`config.mk`:
```
export PLATFORM = asap7
export DESIGN_NAME = du_dmem_rx
export DESIGN_NICKNAME = d
export VERILOG_FILES = /design/src/rtl/du_dmem_rx.sv
export SDC_FILE = /design/constraint.sdc
export NUM_CORES = 1
export LEC_CHECK = 0
export ABC_CLOCK_PERIOD_IN_PS = 330
export BUFFER_PORTS_ARGS = -buffer_cell BUFx2_ASAP7_75t_R
export CORE_UTILIZATION = 30
export CORNER = TC
export CTS_CLUSTER_DIAMETER = 10
export DETAILED_ROUTE_END_ITERATION = 6
export GPL_ROUTABILITY_DRIVEN = 0
export PLACE_DENSITY = 0.58
export SLEW_MARGIN = 10
export SYNTH_ARGS = -nofsm -noshare
export SYNTH_HDL_FRONTEND = slang
export SYNTH_SLANG_ARGS = --single-unit
export TNS_END_PERCENT = 5
```
`constraint.sdc`:
```
# times in ps, capacitances in fF
create_clock -name clk -period 330 [get_ports clk]
set_input_delay 16.5 -clock clk [delete_from_list [all_inputs] [get_ports clk]]
set_output_delay 16.5 -clock clk [all_outputs]
set_load 5 [all_outputs]
```
`src/rtl/du_dmem_rx.sv`:
```
// du_dmem_rx: loads data memory from UART frames of address and data, LSB byte first,
// acknowledging each write with ACK_BYTE; an all-ones address ends the session.
module du_dmem_rx #(
    parameter int                      NB_DATA      = 32,
    parameter int                      NB_UART_DATA = 8,
    parameter logic [NB_UART_DATA-1:0] ACK_BYTE     = 8'hA5
) (
    input  logic                    clk,
    input  logic                    i_rst_n,
    input  logic                    i_start,
    input  logic                    i_rx_done,
    input  logic [NB_UART_DATA-1:0] i_rx_data,
    input  logic                    i_tx_done,
    output logic                    o_done,
    output logic                    o_dmem_wr,
    output logic [1:0]              o_dmem_wsize,
    output logic [NB_DATA-1:0]      o_dmem_waddr,
    output logic [NB_DATA-1:0]      o_dmem_wdata,
    output logic                    o_rd,
    output logic                    o_wr,
    output logic                    o_tx_start,
    output logic [NB_UART_DATA-1:0] o_wdata
);
    localparam logic [2:0] NB_BYTES = 3'(NB_DATA / NB_UART_DATA);

    typedef enum logic [2:0] {IDLE, RX_ADDR, RX_DATA, WRITE, ACK} state_t;

    state_t             state, state_next;
    logic [2:0]         cnt, cnt_next;
    logic [NB_DATA-1:0] addr, addr_next, data, data_next;

    always_ff @(posedge clk or negedge i_rst_n) begin
        if (!i_rst_n) begin
            state <= IDLE;
            cnt   <= '0;
            addr  <= '0;
            data  <= '0;
        end else begin
            state <= state_next;
            cnt   <= cnt_next;
            addr  <= addr_next;
            data  <= data_next;
        end
    end

    // In ACK the counter doubles as a flag: 0 = push the ACK byte, 1 = wait for Tx.
    always_comb begin
        state_next   = state;
        cnt_next     = cnt;
        addr_next    = addr;
        data_next    = data;
        o_done       = 1'b0;
        o_dmem_wr    = 1'b0;
        o_dmem_wsize = 2'b00;
        o_dmem_waddr = '0;
        o_dmem_wdata = '0;
        o_rd         = 1'b0;
        o_wr         = 1'b0;
        o_tx_start   = 1'b0;
        o_wdata      = '0;
        case (state)
            IDLE: begin
                if (i_start) begin
                    state_next = RX_ADDR;
                    cnt_next   = '0;
                end
            end
            RX_ADDR: begin
                if (cnt < NB_BYTES) begin
                    if (i_rx_done) begin
                        o_rd      = 1'b1;
                        addr_next = {i_rx_data, addr[NB_DATA-1:NB_UART_DATA]};
                        cnt_next  = cnt + 3'd1;
                    end
                end else begin
                    cnt_next   = '0;
                    o_done     = &addr;
                    state_next = (&addr) ? IDLE : RX_DATA;
                end
            end
            RX_DATA: begin
                if (cnt < NB_BYTES) begin
                    if (i_rx_done) begin
                        o_rd      = 1'b1;
                        data_next = {i_rx_data, data[NB_DATA-1:NB_UART_DATA]};
                        cnt_next  = cnt + 3'd1;
                    end
                end else begin
                    cnt_next   = '0;
                    state_next = WRITE;
                end
            end
            WRITE: begin
                o_dmem_wr    = 1'b1;
                o_dmem_wsize = 2'b11;
                o_dmem_waddr = addr;
                o_dmem_wdata = data;
                state_next   = ACK;
            end
            ACK: begin
                if (cnt == 3'd0) begin
                    o_wr       = 1'b1;
                    o_tx_start = 1'b1;
                    o_wdata    = ACK_BYTE;
                    cnt_next   = 3'd1;
                end else if (i_tx_done) begin
                    cnt_next   = '0;
                    state_next = RX_ADDR;
                end
            end
            default: state_next = IDLE;
        endcase
    end
endmodule

```
==> flow_summary.yaml, run 1 <==
detailed_routing:
  final_antenna_net_count: 0
  post_drt_via_cell_ratio: 5.82
  route.detailed.drc: 0
  detail_routed_net_length_per_standard_cell_um: 1.73
  via_count: 3809
  detailedRoute.firstPassIterationCount: 3
  detail_route.iter0.violations: 98
  wirelength_mm: 1.13
clock_network:
  insertion_delay_ps: 63
  number_of_buffers_on_the_longest_clock_path: 2
  clock-root-buffer: "BUFx4_ASAP7_75t_R"
  htree_levels: 3
  cts_made_buffers: 9
  cts_tree: "done"
  clock_sinks: 70
  clock_transition_at_the_registers_of_the_reported_paths_ps: 23
placed_design:
  detailedPlacementHpwl_um: 811
  portBuffers: 87
floorplan:
  initial_core_utilization: 0.306
  fp-row-count: 49
  die_extent_in_y_um: 15.4
  die_ar_um2: 237
  die-width_um: 15.4
  top_level_ports: 92
  core_area_um2: 176
status:
  violated_checks: "negative setup slack"
  status: "finished with violations"
sta:
  layout_worst_path_cycle_share: 1.15
  final.setup.worst_slack_ps: -51.1
  hold_viol_final: 0
  setup-violations-final: 52
  finalClockSkew_ps: 3.62
  setup_total_negative_slack_ps: -1374
  final_period_minus_worst_setup_slack_ps: 381
  drv_slew: 0
  rsz0062_at_grt: "yes"
  timing_worst_slew_pin_value_ps: 224
  fmax_ghz: 2.62
  slew_headroom: 0.300
  finalHoldWorstSlack_ps: 0.591
yosys:
  synthesis.area_per_instance_um2: 0.149
  yosysWarningCount: 1
  postSynthRegisterBits: 70
  netlist-cell-type-count: 27
  syn_inst: 363
  synth.yosys.seq_area_share: 0.492
  netlist_area_um2: 53.9
critical_path:
  worstPathArrival_ps: 365
  worstSetupEndpointType: "output port"
  worst_setup_path_start_kind: "register"
  worst-path-max-fanout: 65
  slowest_stage: "DFFASRHQNx1_ASAP7_75t_R"
  critical_path.top_delay_family: "buffers and inverters"
  criticalPathCategory: "register to output port"
  critPathMaxStageDelay_ps: 67
  critical_path_buf_inv_count: 4
  crit_path_cell_trace: "BUFx6f > OR3x1 > BUFx16f > INVx2 > BUFx2"
  critical_path_required_time_ps: 314
flow_run:
  max_cap_viol_count: 0
global_routing:
  grtUsageTotal: 0.0592
  grt_first_pass_wirelength_mm: 1.84
  grt_overflow_total: 0
  pin_count_of_the_biggest_net_entering_global_routing: 71
  first_global_vias: 3687
layout:
  finish.net_count: 564
  layout.core_utilization: 0.399
  seq_area_um2: 26.5
  multi_input_comb_area_um2: 24.1
  area_grow_syn2layout_pct: 30.4
  insertedDiodeCount: 0
  drive_above_1_share: 0.392
  fillCellCount: 956
power:
  power.leakage_uw: 0.0551
  design_power_total_uw: 1470
  power_per_cell_area_mw_per_mm2: 20900
  peakVddDrop_uv: 4280
worst_hold_path:
  hp-class: "input pin to asynchronous set/reset pin"
layer usage:
layer | routed length [um] | up-vias | GRT usage
M2 | 466 | 2091 | 0.134
M3 | 551 | 177 | 0.116
M6 | 0 | 0 | 0
M5 | 40 | 0 | 0.0220
M7 | 0 | - | 0
M4 | 72 | 55 | 0.0173
M1 | - | 1486 | -
layout make-up:
cell class,count,area share
Clock buffer,12,0.0214
Clock inverter,4,0.00456
Inverter,8,0.00518
Multi-Input combinational cell,247,0.343
Sequential cell,70,0.377
Tap cell,98,0.0406
Tie cell,74,0.0460
Timing Repair Buffer,141,0.162
logic make-up after synthesis:
logic type / share of synthesized area
AND/OR/NAND/NOR: 0.277
AO/OA/AOI/OAI: 0.166
flip-flops: 0.492
buffers and inverters: 0.0600
other: 0.00162
XOR/XNOR: 0.00297
what timing repair did:
item / in CTS / in global routing
setup buffers: 7 / 17
hold buffers: 19 / 0
hold endpoints to repair: 19 / 0
setup endpoints to repair: 51 / 46
pin swaps: 0 / 5
resized for setup: 4 / 20
placed cells by master, fill, tap and decap left out, drive strengths merged, types with 2 or more instances in the layout:
cell type	instances
NAND2	6
INV	12
AO32	3
AND3	7
OR4	9
AO21	19
OA21	3
OR3	2
AOI21	49
NOR2	83
BUF	153
NAND3	2
DFFASRHQN	70
AND4	2
OR5	4
AND2	51
TIELO	4
TIEHI	70
worst paths after layout:
kind | to | cells past startpoint | from | slack [ps]
max | o_dmem_wsize[0] | 5 | state[1] | -51
min | data[6] | 2 | i_rst_n | 0.6
max reg2reg | state[2] | 5 | state[1] | 28
min reg2reg | data[1] | 1 | data[1] | 59
max in group asynchronous | cnt[0] | 2 | i_rst_n | 274
min in group clk | cnt[2] | 5 | i_start | 7
registers in the layout, summed over array words and instances (netlist names):
name   flops
addr      32
data      32
cnt        3
state      3
metrics by stage:
step	instance area, um2	cells	worst slack (ps)
2_1_floorplan	57.1	435	63.5
3_3_place_gp	64.5	595	55.8
3_5_place_dp	64.5	595	54.2
4_1_cts	68.4	637	-8.17
5_1_grt	70.3	654	-53.6
6_report	70.3	654	-51.1
power by group:
part           switching [uW]  internal [uW]
clock                    92.7           89.8
combinational             417            321
sequential                128            423
cell usage after synthesis, drive strengths merged:
master,number,share of area
NOR2,83,0.13
DFFASRHQN,70,0.49
AND2,51,0.083
AOI21,49,0.11
BUF,36,0.054
AO21,19,0.031
OR4,9,0.017
INV,8,0.0065
AND3,7,0.011
NAND2,6,0.0097
OR5,4,0.0087
AO32,3,0.0065
OA21,3,0.0057
AND4,2,0.0038
NAND3,2,0.0059
OR3,2,0.0032
AO31,1,0.0043
AOI211,1,0.0032
OA211,1,0.0022
OA22,1,0.0027
OA33,1,0.0027
OAI21,1,0.0022
TIEHI,1,0.00081
TIELO,1,0.00081
XNOR2,1,0.0030
Note: power is estimated with default switching activity, not from simulation.
==> run 2: changes to the inputs <==
PLACE_DENSITY = 0.53   (was 0.58)
SLEW_MARGIN = 40   (was 10)
==> flow_summary.yaml, run 2 (same netlist as run 1, synthesis figures left out) <==
critical_path:
  critical_path_required_time_ps: 314
  critPathMaxStageDelay_ps: 68
  worst-path-max-fanout: 2
  worst_setup_path_start_kind: "register"
  criticalPathCategory: "register to output port"
  slowest_stage: "DFFASRHQNx1_ASAP7_75t_R"
  crit_path_cell_trace: "OR4x1 > OR5x1 > OR4x1 > NOR2x1 > BUFx3"
  critPathMostFrequentCell: "OR4x1_ASAP7_75t_R"
  worstPathArrival_ps: 305
  critical_path.top_delay_family: "simple AND/OR/NAND/NOR gates"
  critical_path_buf_inv_count: 1
  worstSetupEndpointType: "output port"
status:
  status: "finished, final reports clean"
clock_network:
  clock_sinks: 70
  htree_levels: 3
  insertion_delay_ps: 62
  clock_transition_at_the_registers_of_the_reported_paths_ps: 22
  cts_made_buffers: 9
  number_of_buffers_on_the_longest_clock_path: 2
  clock-root-buffer: "BUFx4_ASAP7_75t_R"
  cts_tree: "done"
floorplan:
  die-width_um: 15.4
  fp-row-count: 49
  core_area_um2: 176
  die_ar_um2: 237
  initial_core_utilization: 0.306
  die_extent_in_y_um: 15.4
  top_level_ports: 92
layout:
  seq_area_um2: 26.5
  multi_input_comb_area_um2: 24.1
  layout.cells.non_filler: 653
  finish.net_count: 563
  insertedDiodeCount: 0
  commonest_cells_after_routing_fill_and_taps_aside: "97 x BUFx2_ASAP7_75t_R, 83 x NOR2x1_ASAP7_75t_R, 70 x DFFASRHQNx1_ASAP7_75t_R, 70 x TIEHIx1_ASAP7_75t_R, 51 x AND2x2_ASAP7_75t_R"
  layout.cells.most_common: "BUFx2_ASAP7_75t_R"
  area_grow_syn2layout_pct: 30.4
  fillCellCount: 954
  drive_above_1_share: 0.389
  largest_registers: "addr: 32 flops, data: 32 flops"
power:
  cell_internal_pwr_uw: 826
  switchingPower_uw: 633
  power_switching_share: 0.434
  power.clock.fraction: 0.126
  power.share.combinational: 0.500
  design_power_total_uw: 1460
  power_per_cell_area_mw_per_mm2: 20700
  power.leakage_uw: 0.0551
  seq_power_share: 0.374
  peakVddDrop_uv: 4230
sta:
  rsz0062_at_grt: "yes"
  setup-violations-final: 0
  hold_viol_final: 0
  layout_worst_path_cycle_share: 0.975
  timing_worst_slew_pin_value_ps: 154
  drv_slew: 0
  finalClockSkew_ps: 3.79
  slew_headroom: 0.518
  fmax_ghz: 3.11
  final_period_minus_worst_setup_slack_ps: 322
  final.setup.worst_slack_ps: 8.14
global_routing:
  pin_count_of_the_biggest_net_entering_global_routing: 41
  grt_first_pass_wirelength_mm: 1.91
  first_global_vias: 3780
  grtUsageTotal: 0.0619
  grt_overflow_total: 0
detailed_routing:
  detail_routed_net_length_per_standard_cell_um: 1.79
  final_antenna_net_count: 0
  wirelength_mm: 1.17
  via_count: 3880
  route.detailed.drc: 0
  post_drt_via_cell_ratio: 5.94
  detail_route.iter0.violations: 107
  detailedRoute.firstPassIterationCount: 2
worst_hold_path:
  hp-class: "input pin to register"
placed_design:
  detailedPlacementHpwl_um: 838
  placedCellCount: 596
  place_worst_setup_slack_ps: 37.0
  portBuffers: 87
flow_run:
  max_cap_viol_count: 0
run 2: per-stage QoR:
step                setup TNS (ps)  instance area [um2]  hold slack (ps)   util
finish                           0                 70.3             5.88  0.398
global route                 -6.73                 70.3             4.13  0.398
CTS                              0                 70.0             2.50  0.397
detailed placement               0                 64.8             43.2  0.367
global placement                 0                 64.8             43.2  0.367
floorplan                        0                 57.1            -4.66      -
run 2: worst paths after layout:
check | slack, ps | end | start | depth (start not counted)
worst max-delay path | 8 | o_done | addr[30] | 5
worst min-delay path | 6 | cnt[2] | i_start | 5
worst max register to register | 55 | addr[6] | state[2] | 6
worst min register to register | 59 | data[6] | data[6] | 1
max in group asynchronous | 247 | addr[1] | i_rst_n | 5
min in group asynchronous | 12 | state[1] | i_rst_n | 5
run 2: routing by layer:
metal	routed length, um	global-route usage
M2	494	0.142
M3	557	0.118
M4	71	0.0199
M5	47	0.0251
M6	0	0
M7	0	0
run 2: power by group through the flow:
| stage | combinational (uW) | sequential (uW) | clock [uW] |
|---|---|---|---|
| after floorplan | 553 | 548 | 0 |
| after global placement | 646 | 582 | 0 |
| after detailed placement | 650 | 583 | 0 |
| after CTS | 726 | 547 | 188 |
| after global routing | 765 | 556 | 196 |
| final | 729 | 546 | 184 |
run 2: worst min-delay path: stages:
cell	delay, ps
BUFx2_ASAP7_75t_R	15
INVx1_ASAP7_75t_R	12
AOI21x1_ASAP7_75t_R	14
OR4x1_ASAP7_75t_R	18
OAI21x1_ASAP7_75t_R	7
run 2: cell type report:
class / instances / area share
well taps: 98 / 0.0406
clock buffers: 14 / 0.0245
inverters: 8 / 0.00518
multi-input cells: 247 / 0.342
repair buffers: 140 / 0.162
tie cells: 74 / 0.0460
clock inverters: 2 / 0.00207
flip-flops and latches: 70 / 0.377
run 2: what timing repair did:
item / 4_1_cts / 5_1_grt
pin swaps: 1 / 0
hold endpoints to repair: 53 / 0
endpoints found under the setup margin: 40 / 28
gates cloned: 0 / 0
gates resized for setup: 5 / 18
setup buffers: 17 / 0
hold buffers: 24 / 0
==> run 3: changes to the inputs <==
SETUP_SLACK_MARGIN = 30.0   (was unset)
TNS_END_PERCENT = 50   (was 5)
==> flow_summary.yaml, run 3 (same netlist as run 1, synthesis figures left out) <==
critical_path:
  critical_path_buf_inv_count: 1
  crit-reg2reg-launch: "state[2]"
  worstSetupEndpointType: "output port"
  critical_path_required_time_ps: 314
  rr_endpoint: "addr[1]"
  worst_setup_path_start_kind: "register"
  worstPathArrival_ps: 298
  slowest_stage: "DFFASRHQNx1_ASAP7_75t_R"
  critPathMostFrequentCell: "OR4x1_ASAP7_75t_R"
  criticalPathCategory: "register to output port"
  r2r_slack_ps: 40
  worst-path-max-fanout: 2
  r2r_cells: 7
  critPathMaxStageDelay_ps: 68
  crit_path_cell_trace: "OR4x1 > OR5x1 > OR4x1 > NOR2x1 > BUFx3"
  critical_path.top_delay_family: "simple AND/OR/NAND/NOR gates"
placed_design:
  place_worst_setup_slack_ps: 37.0
  detailedPlacementHpwl_um: 838
  portBuffers: 87
floorplan:
  die-width_um: 15.4
  die_extent_in_y_um: 15.4
  top_level_ports: 92
  core_area_um2: 176
  initial_core_utilization: 0.306
  die_ar_um2: 237
  fp-row-count: 49
layout:
  commonest_cells_after_routing_fill_and_taps_aside: "72 x NOR2x1_ASAP7_75t_R, 71 x BUFx2_ASAP7_75t_R, 70 x DFFASRHQNx1_ASAP7_75t_R, 70 x TIEHIx1_ASAP7_75t_R, 56 x BUFx3_ASAP7_75t_R"
  fillCellCount: 942
  multi_input_comb_area_um2: 24.9
  seq_area_um2: 26.5
  insertedDiodeCount: 0
  finish.net_count: 586
  drive_above_1_share: 0.438
  area_grow_syn2layout_pct: 41.4
  layout.cells.most_common: "NOR2x1_ASAP7_75t_R"
  largest_registers: "addr: 32 flops, data: 32 flops"
global_routing:
  gr-usage-m3: 0.121
  grt_overflow_total: 0
  m2_layer_usage_reported_by_global_route: 0.144
  gr-max-usage-layer: "M2"
  pin_count_of_the_biggest_net_entering_global_routing: 41
  grtUsageTotal: 0.0631
  first_global_vias: 3818
  grt.m4_usage: 0.0199
  grt_first_pass_wirelength_mm: 1.94
clock_network:
  cts_tree: "done"
  clock_sinks: 70
  insertion_delay_ps: 62
  number_of_buffers_on_the_longest_clock_path: 2
  clock-root-buffer: "BUFx4_ASAP7_75t_R"
  clock_transition_at_the_registers_of_the_reported_paths_ps: 22
  htree_levels: 3
  cts_made_buffers: 9
sta:
  timing_worst_slew_pin_value_ps: 155
  finalClockSkew_ps: 3.75
  slew_headroom: 0.516
  fmax_ghz: 3.18
  final.setup.worst_slack_ps: 15.9
  hold_viol_final: 0
  setup-violations-final: 0
  layout_worst_path_cycle_share: 0.952
  final_period_minus_worst_setup_slack_ps: 314
  rsz0062_at_grt: "yes"
  drv_slew: 0
  setup_total_negative_slack_ps: 0
detailed_routing:
  wirelength_mm: 1.23
  post_drt_via_cell_ratio: 5.87
  route.detailed.drc: 0
  detailedRoute.firstPassIterationCount: 3
  detail_routed_net_length_per_standard_cell_um: 1.82
  detail_route.iter0.violations: 84
  via_count: 3967
  final_antenna_net_count: 0
power:
  peakVddDrop_uv: 4320
  power_per_cell_area_mw_per_mm2: 21000
  power.leakage_uw: 0.0693
worst_hold_path:
  hp-class: "input pin to register"
  timing.hold.worst_endpoint: "cnt[2]"
  min-delay-start: "i_start"
  hold_depth: 5
flow_run:
  max_cap_viol_count: 0
status:
  status: "finished, final reports clean"
[run 3: cell count changes in the layout (fill, tap and decap cells not counted), moves of 7 or more]
| cell | previous run | this run |
|---|---|---|
| BUFx12f_ASAP7_75t_R | 0 | 7 |
| BUFx6f_ASAP7_75t_R | 5 | 26 |
| BUFx2_ASAP7_75t_R | 97 | 71 |
| BUFx3_ASAP7_75t_R | 37 | 56 |
| NOR2x2_ASAP7_75t_R | 0 | 11 |
| NOR2x1_ASAP7_75t_R | 83 | 72 |
[run 3: how the worst max path moves through the flow]
stage	depth (start not counted)	end	slack, ps	start
detailed placement	5	o_dmem_wsize[1]	37	state[2]
global route	5	o_done	1	addr[31]
finish	5	o_done	16	addr[31]
global placement	5	o_dmem_wsize[1]	39	state[2]
CTS	5	o_done	10	addr[31]
floorplan	5	o_wdata[0]	64	state[2]
[run 3: routing by layer]
layer | up-vias | wire length, um | share of wire
M7 | - | 0 | 0
M6 | 0 | 0 | 0
M5 | 0 | 45 | 0.037
M4 | 55 | 84 | 0.068
M3 | 192 | 604 | 0.49
M2 | 2190 | 498 | 0.40
M1 | 1530 | - | -
[run 3: what timing repair did]
item                                    CTS  global route
setup buffers                            21            11
hold buffers                             24             0
hold endpoints to repair                 53             0
resized for setup                        31            95
pin swaps                                 9             4
endpoints found under the setup margin   75            75
gates cloned                              2             6
[run 3: final cells by class]
cell class,instances,area share
Sequential cell,70,0.348
Tap cell,98,0.0375
Clock buffer,14,0.0226
Tie cell,74,0.0424
Inverter,8,0.00478
Timing Repair Buffer,163,0.217
Multi-Input combinational cell,247,0.326
Clock inverter,2,0.00191
[run 3: per-stage QoR]
step	cells	cell area, um2	util	hold slack, ps	power, uW
2_1_floorplan	435	57.1	-	-4.66	1100
3_3_place_gp	596	64.8	0.367	43.2	1230
3_5_place_dp	596	64.8	0.367	43.2	1230
4_1_cts	659	71.1	0.403	2.50	1490
5_1_grt	676	76.3	0.432	4.13	1660
6_report	676	76.3	0.432	5.59	1600
[run 3: power by group]
part	internal [uW]	switching (uW)
logic	411	459
clock network	97.1	86.9
registers	423	125
[run 3: worst register-to-register path, stage delays in order, from the launching register on]
cell                     delay (ps)
DFFASRHQNx1_ASAP7_75t_R          61
BUFx3_ASAP7_75t_R                21
BUFx3_ASAP7_75t_R                24
AND3x1_ASAP7_75t_R               38
AND3x1_ASAP7_75t_R               50
BUFx3_ASAP7_75t_R                45
AND2x2_ASAP7_75t_R               33
AOI21x1_ASAP7_75t_R               9
